--- src/rtl/cafe_dispense_sequencer.sv ---
// Coffee/tea dispense sequencer: coin credit, selection arbitration,
// timed heat/pour phases, change and refund.
module cafe_dispense_sequencer #(
    parameter int PRICE_CAFE = 15,
    parameter int PRICE_TE   = 10,
    parameter int CREDIT_W   = 6,
    parameter int MAX_CREDIT = 40,
    parameter int HEAT_CYC   = 8,
    parameter int POUR_CYC   = 12
) (
    input  logic                clk,
    input  logic                rst,
    input  logic                md,
    input  logic                mc,
    input  logic                bc,
    input  logic                bt,
    input  logic                ha,
    input  logic                hc,
    output logic                heater_on,
    output logic                pump_on,
    output logic                valve_cafe,
    output logic                valve_te,
    output logic                busy,
    output logic [CREDIT_W-1:0] credit,
    output logic                coin_reject,
    output logic                change_req,
    output logic [CREDIT_W-1:0] change_val,
    output logic                err
);

    localparam int CNT_MAX = (HEAT_CYC > POUR_CYC) ? HEAT_CYC : POUR_CYC;
    localparam int CNT_W   = $clog2(CNT_MAX + 1);

    localparam logic [CREDIT_W-1:0] P_CAFE  = CREDIT_W'(PRICE_CAFE);
    localparam logic [CREDIT_W-1:0] P_TE    = CREDIT_W'(PRICE_TE);
    localparam logic [CREDIT_W-1:0] COIN_MD = CREDIT_W'(10);
    localparam logic [CREDIT_W-1:0] COIN_MC = CREDIT_W'(5);
    localparam logic [CREDIT_W:0]   CR_MAX  = (CREDIT_W+1)'(MAX_CREDIT);
    localparam logic [CNT_W-1:0]    HEAT_LAST = CNT_W'(HEAT_CYC - 1);
    localparam logic [CNT_W-1:0]    POUR_LAST = CNT_W'(POUR_CYC - 1);

    generate
        if (MAX_CREDIT + 15 >= (1 << CREDIT_W)) begin : g_bad_credit_w
            $error("CREDIT_W too narrow for MAX_CREDIT+15");
        end
        if (HEAT_CYC < 1 || POUR_CYC < 1) begin : g_bad_phase
            $error("HEAT_CYC and POUR_CYC must be >= 1");
        end
    endgenerate

    typedef enum logic [2:0] {
        IDLE,
        HEAT,
        POUR,
        CHANGE,
        REFUND
    } state_t;

    state_t              state_q, state_d;
    logic [CNT_W-1:0]    cnt_q, cnt_d;
    logic [CREDIT_W-1:0] credit_q, credit_d;
    logic                sel_cafe_q, sel_cafe_d;
    logic                heater_on_q, heater_on_d;
    logic                pump_on_q, pump_on_d;
    logic                valve_cafe_q, valve_cafe_d;
    logic                valve_te_q, valve_te_d;
    logic                busy_q, busy_d;
    logic                coin_reject_q, coin_reject_d;
    logic                change_req_q, change_req_d;
    logic [CREDIT_W-1:0] change_val_q, change_val_d;
    logic                err_q, err_d;

    logic                coin;
    logic [CREDIT_W-1:0] coin_val;
    logic [CREDIT_W:0]   coin_sum;
    logic [CREDIT_W-1:0] price_btn;
    logic [CREDIT_W-1:0] price_sel;
    logic                res_ok;

    // Coin value, candidate credit and price lookups.
    always_comb begin
        coin      = md | mc;
        coin_val  = (md ? COIN_MD : '0) + (mc ? COIN_MC : '0);
        coin_sum  = {1'b0, credit_q} + {1'b0, coin_val};
        price_btn = bc ? P_CAFE : P_TE;
        price_sel = sel_cafe_q ? P_CAFE : P_TE;
        res_ok    = ha & (hc | ~bc);
    end

    // Next-state, credit and registered-output computation.
    always_comb begin
        state_d       = state_q;
        cnt_d         = cnt_q;
        credit_d      = credit_q;
        sel_cafe_d    = sel_cafe_q;
        coin_reject_d = 1'b0;
        change_val_d  = '0;

        unique case (state_q)
            IDLE: begin
                if (coin) begin
                    if (coin_sum <= CR_MAX) begin
                        credit_d = coin_sum[CREDIT_W-1:0];
                    end else begin
                        coin_reject_d = 1'b1;
                    end
                end
                if ((bc ^ bt) && (credit_d >= price_btn)) begin
                    if (res_ok) begin
                        sel_cafe_d = bc;
                        cnt_d      = '0;
                        state_d    = HEAT;
                    end else begin
                        state_d      = REFUND;
                        change_val_d = credit_d;
                    end
                end
            end
            HEAT: begin
                coin_reject_d = coin;
                if (!ha) begin
                    state_d      = REFUND;
                    cnt_d        = '0;
                    change_val_d = credit_q;
                end else if (cnt_q == HEAT_LAST) begin
                    state_d = POUR;
                    cnt_d   = '0;
                end else begin
                    cnt_d = cnt_q + 1'b1;
                end
            end
            POUR: begin
                coin_reject_d = coin;
                if (!ha) begin
                    state_d      = REFUND;
                    cnt_d        = '0;
                    change_val_d = credit_q;
                end else if (cnt_q == POUR_LAST) begin
                    cnt_d    = '0;
                    credit_d = credit_q - price_sel;
                    if (credit_d != '0) begin
                        state_d      = CHANGE;
                        change_val_d = credit_d;
                    end else begin
                        state_d = IDLE;
                    end
                end else begin
                    cnt_d = cnt_q + 1'b1;
                end
            end
            CHANGE, REFUND: begin
                coin_reject_d = coin;
                credit_d      = '0;
                cnt_d         = '0;
                state_d       = IDLE;
            end
            default: begin
                state_d  = IDLE;
                credit_d = '0;
                cnt_d    = '0;
            end
        endcase

        heater_on_d  = (state_d == HEAT);
        pump_on_d    = (state_d == POUR);
        valve_cafe_d = pump_on_d & sel_cafe_d;
        valve_te_d   = pump_on_d & ~sel_cafe_d;
        busy_d       = (state_d != IDLE);
        change_req_d = (state_d == CHANGE) || (state_d == REFUND);
        err_d        = (state_d == REFUND);
    end

    // State, counters, credit and all outputs registered together.
    always_ff @(posedge clk or posedge rst) begin
        if (rst) begin
            state_q       <= IDLE;
            cnt_q         <= '0;
            credit_q      <= '0;
            sel_cafe_q    <= 1'b0;
            heater_on_q   <= 1'b0;
            pump_on_q     <= 1'b0;
            valve_cafe_q  <= 1'b0;
            valve_te_q    <= 1'b0;
            busy_q        <= 1'b0;
            coin_reject_q <= 1'b0;
            change_req_q  <= 1'b0;
            change_val_q  <= '0;
            err_q         <= 1'b0;
        end else begin
            state_q       <= state_d;
            cnt_q         <= cnt_d;
            credit_q      <= credit_d;
            sel_cafe_q    <= sel_cafe_d;
            heater_on_q   <= heater_on_d;
            pump_on_q     <= pump_on_d;
            valve_cafe_q  <= valve_cafe_d;
            valve_te_q    <= valve_te_d;
            busy_q        <= busy_d;
            coin_reject_q <= coin_reject_d;
            change_req_q  <= change_req_d;
            change_val_q  <= change_val_d;
            err_q         <= err_d;
        end
    end

    assign heater_on   = heater_on_q;
    assign pump_on     = pump_on_q;
    assign valve_cafe  = valve_cafe_q;
    assign valve_te    = valve_te_q;
    assign busy        = busy_q;
    assign credit      = credit_q;
    assign coin_reject = coin_reject_q;
    assign change_req  = change_req_q;
    assign change_val  = change_val_q;
    assign err         = err_q;

endmodule

--- config.mk ---
export PLATFORM = ihp-sg13g2
export DESIGN_NAME = cafe_dispense_sequencer
export DESIGN_NICKNAME = d
export VERILOG_FILES = /design/src/rtl/cafe_dispense_sequencer.sv
export SDC_FILE = /design/constraint.sdc
export NUM_CORES = 1
export LEC_CHECK = 0
export BUFFER_PORTS_ARGS = -buffer_cell sg13g2_buf_2
export CORE_UTILIZATION = 50
export CTS_BUF_LIST = sg13g2_buf_8 sg13g2_buf_16
export CTS_CLUSTER_DIAMETER = 40
export DETAILED_ROUTE_END_ITERATION = 10
export PLACE_DENSITY_LB_ADDON = 0.25
export RECOVER_POWER = 25
export SLEW_MARGIN = 10
export SYNTH_ARGS = -nofsm -noshare
export SYNTH_HDL_FRONTEND = slang
export SYNTH_SLANG_ARGS = --single-unit
--- constraint.sdc ---
create_clock -name clk -period 4.92 [get_ports clk]
set_clock_uncertainty 0.2 [all_clocks]
set_input_delay 0.738 -clock clk [delete_from_list [all_inputs] [get_ports clk]]
set_output_delay 0.738 -clock clk [all_outputs]
set_load 0.05 [all_outputs]
### Word-level counts from Yosys, hierarchy flattened

Index checks and enable logic that the tools add are counted.

| storage, ports and cells | value |
|---|---|
| word-level logic and storage cells | 88 |
| register bits | 28 |
| input port bits | 8 |

| operators by class | value |
|---|---|
| reductions and logical operators | 8 |
| multiplexer cells | 38 |
| add/subtract/negate cells | 4 |
| $lt $le $gt $ge | 2 |
| eq/ne operators | 14 |
| bitwise logic cells | 9 |

Operators by type and width:

| kind | count |
|---|---|
| $mux 6 | 11 |
| $pmux 6 s3 | 2 |
| $mux 4 | 7 |
| $mux 3 | 9 |
| $eq 3x2->1 const B | 4 |
| $pmux 4 s3 | 1 |
| $pmux 3 s3 | 1 |
| $ne 2x2->1 const B | 4 |
| $add 6x5->7 | 1 |
| $le 7x6->1 const B | 1 |
| $eq 3x1->1 const B | 2 |
| $eq 3x3->1 const B | 2 |
| $ge 6x4->1 | 1 |
| $reduce_bool 6->1 | 1 |
| $sub 6x4->6 | 1 |
| $add 4x3->5 | 1 |
| $mux 1 | 5 |
| $add 4x1->4 const B | 1 |
| $eq 4x3->1 const B | 1 |
| $eq 4x4->1 const B | 1 |
| $reduce_or 4->1 | 1 |
| $and 1x1->1 | 3 |
| $logic_not 3->1 | 1 |
| $not 1->1 | 3 |
| 9 further kinds | 10 |

### Depth between registers and ports, before layout

Gate-level depths: netlist of run 1.

| depth | value |
|---|---|
| depth in word-level cells | 13 |
| mapped depth | 10 |
| depth with buffers taken out | 8 |

### Worst setup path before layout of run 1

No wires, ideal clock.

| timing | value |
|---|---|
| path kind | input port to flip-flop |
| start point | in mc |
| end point | reg sel_cafe_q |
| data arrival time | 2.186 ns |
| buffers on the path | 1 |
| setup slack | 2.412 ns |
| stages | 9 |
| cell sequence | buf_8 -> or3_1 -> a221oi_1 -> a21oi_2 -> o21ai_1 -> nand4_1 -> a221oi_1 -> or3_2 -> mux2_1 |

| on the way | value |
|---|---|
| cells in the longest elaborated chain, start to end | 11 |

RTL lines:

| item | RTL line | source |
|---|---|---|
| from (decl) | 14 | `input logic mc,` |
| $mux 3 | 83 | `coin_val = (md ? COIN_MD : '0) + (mc ? COIN_MC : '0);` |
| $add 4x3->5 | 83 |  |
| $add 6x5->7 | 84 | `coin_sum = {1'b0, credit_q} + {1'b0, coin_val};` |
| $le 7x6->1 | 102 | `if (coin_sum <= CR_MAX) begin` |
| $mux 6 | 102 |  |
| $mux 6 (*) | 101 | `if (coin) begin` |
| $mux 6 (*) | 99 | `unique case (state_q)` |
| $ge 6x4->1 (*) | 108 | `if ((bc ^ bt) && (credit_d >= price_btn)) begin` |
| $logic_and 1x1->1 (*) | 108 |  |
| $mux 1 (*) | 108 |  |
| $mux 1 (*) | 99 |  |
| via sel_cafe_d | 62 | `logic sel_cafe_q, sel_cafe_d;` |
| to (signal assigned) | 193 | `sel_cafe_q <= sel_cafe_d;` |
| to (decl) | 62 |  |

Mark *: on every way through the listed nets, which the timed path passes. The rest lies on a longest branch. The select of a mux whose other input is x is not followed.
A chain may end at the register's enable or synchronous reset.

### Worst setup path in the final report of run 1

Ends and elaborated chain as after synthesis.

==> flow_summary.ini, run 1 <==
[sta]
setup_viol = 0
tightest_slew_ps = 433.9
fin_crit_sh = 0.5640
rsz0062_at_grt = no
hold_viol = 0
final.min_clock_period_ps = 2775
max_freq_ghz = 0.3604
fin_tns_setup_ps = 0
drv_fanout = 0
maxSlewViolCount = 0
relSlewSlack = 0.8269

[flow_run]
cap_violations = 0

[floorplan]
initial_core_util = 0.5331
core_um2 = 6630
dieHeight_um = 119.1
die_w_um = 119.1
taps = 0
die-area_um2 = 14180
core.rowCount = 21
ios = 28

[global_routing]
overflow = 0
grtUsageTotal = 0.06501
grt_max_degree = 9
grt_pass1_vias = 1834
antenna_found_initial = 0
grt_pass1_wl_um = 10660

[route]
wl_metal3_um = 2983
vias = 1859
dr.pass1.iters = 4
drc_errors = 0
drtIter0Drc = 77
ant_nets = 0
viasPerCell = 6.323
wl_metal4_um = 206
post_drt_wl_per_cell_um = 22.09
drt_wl_total_um = 6495
wl_metal2_um = 3305

[power]
p_leak_nw = 189.7
p_clk_frac = 0.122
power_density_nw_per_um2 = 267.8
p_sw_frac = 0.3899
combPwrFrac = 0.462
switchingPower_uw = 397.2
ir_drop_mv = 2.034
power.internal_uw = 621.2
p_seq_frac = 0.416

[logic_synthesis]
synth-seq-cells = 27
synth_nets = 264
synthCells = 256
ys_types = 31
ys_seq_area_frac = 0.3743
avgSynthCellArea_um2 = 13.81
synth_area_um2 = 3534
yosysWarnings = 1

[layout]
antenna_cells = 0
area_growth_pct = 7.597
final_common_cell = o21ai_1
regArea_um2 = 1323
fillCellCount = 395
final_cells = 294
nNetsFinal = 303
drive_gt1_frac = 0.1088
final_cell_mix = 39 x o21ai_1, 31 x nor2_1, 28 x buf_1
multiInputGateArea_um2 = 1907

[critical_path]
cp.required_ps = 4750
worstSetupEndpointType = flip-flop
cp.arrival_ps = 2600
critPathKind = primary input to flip-flop
rrSetupSlack_ps = 2530
cp_max_fo = 8
startpoint_type = primary input

[place]
hpwl_um = 5165
io_buffers = 27
finalWeightedCongestion = 0.4872
dpl.cell_count = 288

[min_path]
min_path_type = flip-flop to flip-flop

[cts]
clock_path_buffers = 2
cts_setup_buffers = 0
clk_pin_slew_ps = 30
clockRootBuffer = buf_8
tritoncts = done
cts_hold_buffers = 0
cts_made_buffers = 5
cts_resized = 0
cts_sinks = 27
clkLatencyLatePin_ps = 140
cts_max_level = 2

[status]
status = finished clean
## worst paths after layout
check,from,end,cells after the start
max,mc,sel_cafe_q$_DFF_PP0_,10
min,cnt_q[3]$_DFFE_PP0P_,cnt_q[3]$_DFFE_PP0P_,2
max reg2reg,credit[1]$_DFFE_PP0P_,sel_cafe_q$_DFF_PP0_,9
min reg2reg,cnt_q[3]$_DFFE_PP0P_,cnt_q[3]$_DFFE_PP0P_,2
max in group asynchronous,rst,coin_reject$_DFF_PP0_,4
min in group asynchronous,rst,state_q[0]$_DFF_PP0_,2
## stage by stage
step | util | power, mW | setup slack [ps] | hold WS, ps | instance area (um^2)
after floorplan | - | 0.8038 | 2412 | 82.34 | 3534
after global placement | 0.5569 | 0.8913 | 2124 | 100.4 | 3692
after detailed placement | 0.5569 | 0.8949 | 2042 | 101.4 | 3692
after CTS | 0.5755 | 1.022 | 2180 | 109.7 | 3816
after global routing | 0.5736 | 1.082 | 1988 | 135.1 | 3803
final | 0.5736 | 1.019 | 2145 | 107.9 | 3803
## kinds of logic after synthesis
family | Yosys count | synth area share
muxes | 1 | 0.005134
AOI/OAI and AO/OA | 83 | 0.2360
xor gates and xnor gates | 4 | 0.01643
buffers and inverters | 28 | 0.08626
and+or+nand+nor | 113 | 0.2819
DFF | 27 | 0.3743
## final cells by class
class / instances / area share
Clock buffer: 5 / 0.03101
Clock inverter: 1 / 0.001431
Inverter: 12 / 0.01718
Multi-Input combinational cell: 201 / 0.5014
Sequential cell: 27 / 0.3478
Timing Repair Buffer: 48 / 0.1011
## routing by layer
metal   GRT usage  up-vias  share of wire
Metal1          -      993              -
Metal2     0.1578      817           0.51
Metal3     0.1080       49           0.46
Metal4          0        0          0.032
Metal5          0        -              0
## synth_stat cells
cell type	count	area, um^2
buf_8	6	141.5
nand2b_1	9	81.65
xnor2_1	2	29.03
nand2_1	20	145.2
buf_1	5	36.29
a221oi_1	6	87.09
dfrbpq_1	27	1323
a21oi_2	1	14.52
nand4_1	1	10.89
nor3_1	6	54.43
inv_1	12	65.32
xor2_1	2	29.03
and3_1	1	12.70
buf_2	2	18.14
or2_1	1	9.072
nor2b_1	11	99.79
a21oi_1	18	163.3
and2_1	8	72.58
or4_1	1	14.52
buf_4	3	43.55
or3_2	4	58.06
a21o_1	5	63.50
a22oi_1	14	151.9
or2_2	2	21.77
nor4_1	1	10.89
mux2_1	1	18.14
o21ai_1	39	353.8
nand3_1	10	90.72
nand3b_1	3	38.10
or3_1	4	50.80
nor2_1	31	225.0
## worst max-delay path, stage by stage
cell	delay, ps
buf_2	60
buf_1	120
or3_1	160
a221oi_1	250
a21oi_2	100
o21ai_1	190
nand4_1	160
a221oi_1	410
or3_2	230
mux2_1	160
## power by group through the flow
stage          clock (mW)  sequential (mW)  combinational [mW]
2_1_floorplan           0            0.496               0.308
3_3_place_gp            0            0.425               0.466
3_5_place_dp            0            0.426               0.469
4_1_cts             0.127            0.424               0.471
5_1_grt             0.135            0.429               0.519
6_report            0.124            0.423               0.471
## sequential cells by signal, indices dropped and copies added, names as in the netlist
| name | flops |
|---|---|
| state_q | 2 |
| busy | 1 |
| sel_cafe_q | 1 |
| change_req | 1 |
| cnt_q | 4 |
| valve_te | 1 |
| change_val | 6 |
| pump_on | 1 |
| credit | 6 |
| err | 1 |
| coin_reject | 1 |
| heater_on | 1 |
| valve_cafe | 1 |
Power figures use the tool's default switching activity.
==> run 2: changes to the inputs <==
==> constraint.sdc (replaced) <==
create_clock -name clk -period 2.4 [get_ports clk]
set_clock_uncertainty 0.2 [all_clocks]
set_input_delay 0.36 -clock clk [delete_from_list [all_inputs] [get_ports clk]]
set_output_delay 0.36 -clock clk [all_outputs]
set_load 0.05 [all_outputs]
==> run 2 against run 1 <==
Final cell count is 1.0% higher; routed wire length is 1.2% higher; clock-buffer cell count stayed put; via count is 2.4% higher; critical path type is now flip-flop to flip-flop; worst hold slack better by 2.7 ps; clock power is 110% higher; global-route usage is 0.087 points higher; setup slack worse by 1900 ps; utilization is 0.57 points higher; first-iteration DRC count is 18% higher.
==> flow_summary.ini, run 2 (synthesized netlist as in run 1, its figures left out) <==
[layout]
final_common_cell = o21ai_1
antenna_cells = 0
nNetsFinal = 306
final_util = 0.5794
area_growth_pct = 8.675
drive_gt1_frac = 0.1380
final_cells = 297
final_cell_mix = 39 x o21ai_1, 31 x nor2_1, 29 x buf_2
fillCellCount = 392

[global_routing]
grtUsageTotal = 0.06588
overflow = 0
grt_pass1_wl_um = 10790
grt_max_degree = 9
antenna_found_initial = 0
grt_pass1_vias = 1895

[sta]
maxSlewViolCount = 0
hold_viol = 0
fin_tns_setup_ps = 0
tightest_slew_ps = 468.1
drv_fanout = 0
fin_ws_ps = 271.5
relSlewSlack = 0.8133
max_freq_ghz = 0.4698
setup_viol = 0
rsz0062_at_grt = no
fin_crit_sh = 0.8869
final.min_clock_period_ps = 2128

[place]
finalWeightedCongestion = 0.4786
hpwl_um = 5195
dpl.cell_count = 290
io_buffers = 27
post-place-ws_ps = 67.94

[route]
post_drt_wl_per_cell_um = 22.14
drc_errors = 0
wl_metal3_um = 3202
dr.pass1.iters = 4
ant_nets = 0
wl_metal2_um = 3251
drt_wl_total_um = 6576
vias = 1903
drtIter0Drc = 91
wl_metal4_um = 122
viasPerCell = 6.407

[cts]
cts_hold_buffers = 0
cts_sinks = 27
tritoncts = done
clk_pin_slew_ps = 30
clock_path_buffers = 2
clockRootBuffer = buf_8
cts_max_level = 2
cts_made_buffers = 5
clkLatencyLatePin_ps = 140

[critical_path]
cp.buffers_inverters = 2
critPathLaunch = credit[1]$_DFFE_PP0P_
startpoint_type = flip-flop
worstSetupEndpointType = flip-flop
rr_startpoint = credit[1]$_DFFE_PP0P_
cp_max_fo = 8
critPathKind = flip-flop to flip-flop
cp.required_ps = 2220
critPathTopFamily = compound AO/OA/AOI/OAI gates
critical_path.max_stage_delay_ps = 230
cp_cell_sequence = buf_2 > o21ai_1 > a21o_1 > a21oi_2 > o21ai_1 > nand4_1 > a221oi_1 > buf_2 > or3_2 > mux2_1
cp_slowest_cell = dfrbpq_1
cp.arrival_ps = 1950

[floorplan]
dieHeight_um = 119.1
core.rowCount = 21
die_w_um = 119.1
die-area_um2 = 14180
ios = 28
core_um2 = 6630
initial_core_util = 0.5331
taps = 0

[min_path]
hold_start = cnt_q[3]$_DFFE_PP0P_
min_path_type = flip-flop to flip-flop

[power]
p_leak_nw = 190.0
ir_drop_mv = 4.751
power_density_nw_per_um2 = 553.0
power_mw = 2.124

[flow_run]
cap_violations = 0

[status]
status = finished clean
==> run 2: worst register-to-register path, stage delays in order (launching register included) <==
cell and delay (ps):
dfrbpq_1 230, buf_2 130, o21ai_1 140, a21o_1 180, a21oi_2 110, o21ai_1 200, nand4_1 190, a221oi_1 200
buf_2 150, or3_2 120, mux2_1 150
==> run 2: layout make-up <==
cell class              count  area [um^2]  area share
clock buffers               5        117.9     0.03070
clock inverters             1        5.443    0.001417
inverters                  12        65.32     0.01701
multi-input cells         201         1907      0.4965
flip-flops and latches     27         1323      0.3444
repair buffers             51        422.8      0.1101
==> run 2: worst paths after layout <==
check | slack (ps) | cells after the start | endpoint
worst max-delay path | 270 | 10 | sel_cafe_q$_DFF_PP0_
worst min-delay path | 110 | 2 | cnt_q[3]$_DFFE_PP0P_
worst max register to register | 270 | 10 | sel_cafe_q$_DFF_PP0_
worst min register to register | 110 | 2 | cnt_q[3]$_DFFE_PP0P_
max in group asynchronous | 1140 | 4 | credit[1]$_DFFE_PP0P_
min in group asynchronous | 310 | 2 | valve_te$_DFF_PP0_
==> run 2: report_power, final <==
| group | total (mW) | internal, mW | switching, mW |
|---|---|---|---|
| sequential | 0.875 | 0.801 | 0.0741 |
| clock | 0.260 | 0.155 | 0.105 |
| combinational | 0.989 | 0.338 | 0.651 |
| total | 2.12 | 1.29 | 0.830 |
==> run 2: metrics by stage <==
step / hold slack [ps] / instance area (um^2)
final: 110.7 / 3841
after global routing: 140.7 / 3841
after CTS: 110.5 / 3834
after detailed placement: 101.8 / 3710
after global placement: 103.8 / 3710
after floorplan: 82.34 / 3534
==> run 2: per-layer routing <==
layer	vias up	global-route usage	share of wire
Metal1	1000	-	-
Metal2	875	0.1521	0.49
Metal3	28	0.1154	0.49
Metal4	0	0	0.019
Metal5	-	0	0
==> run 2: repair_timing <==
item | CTS | global route
endpoints found under the hold margin | 0 | 0
setup endpoints to repair | 0 | 1
setup buffers | 0 | 1
resized for setup | 0 | 0
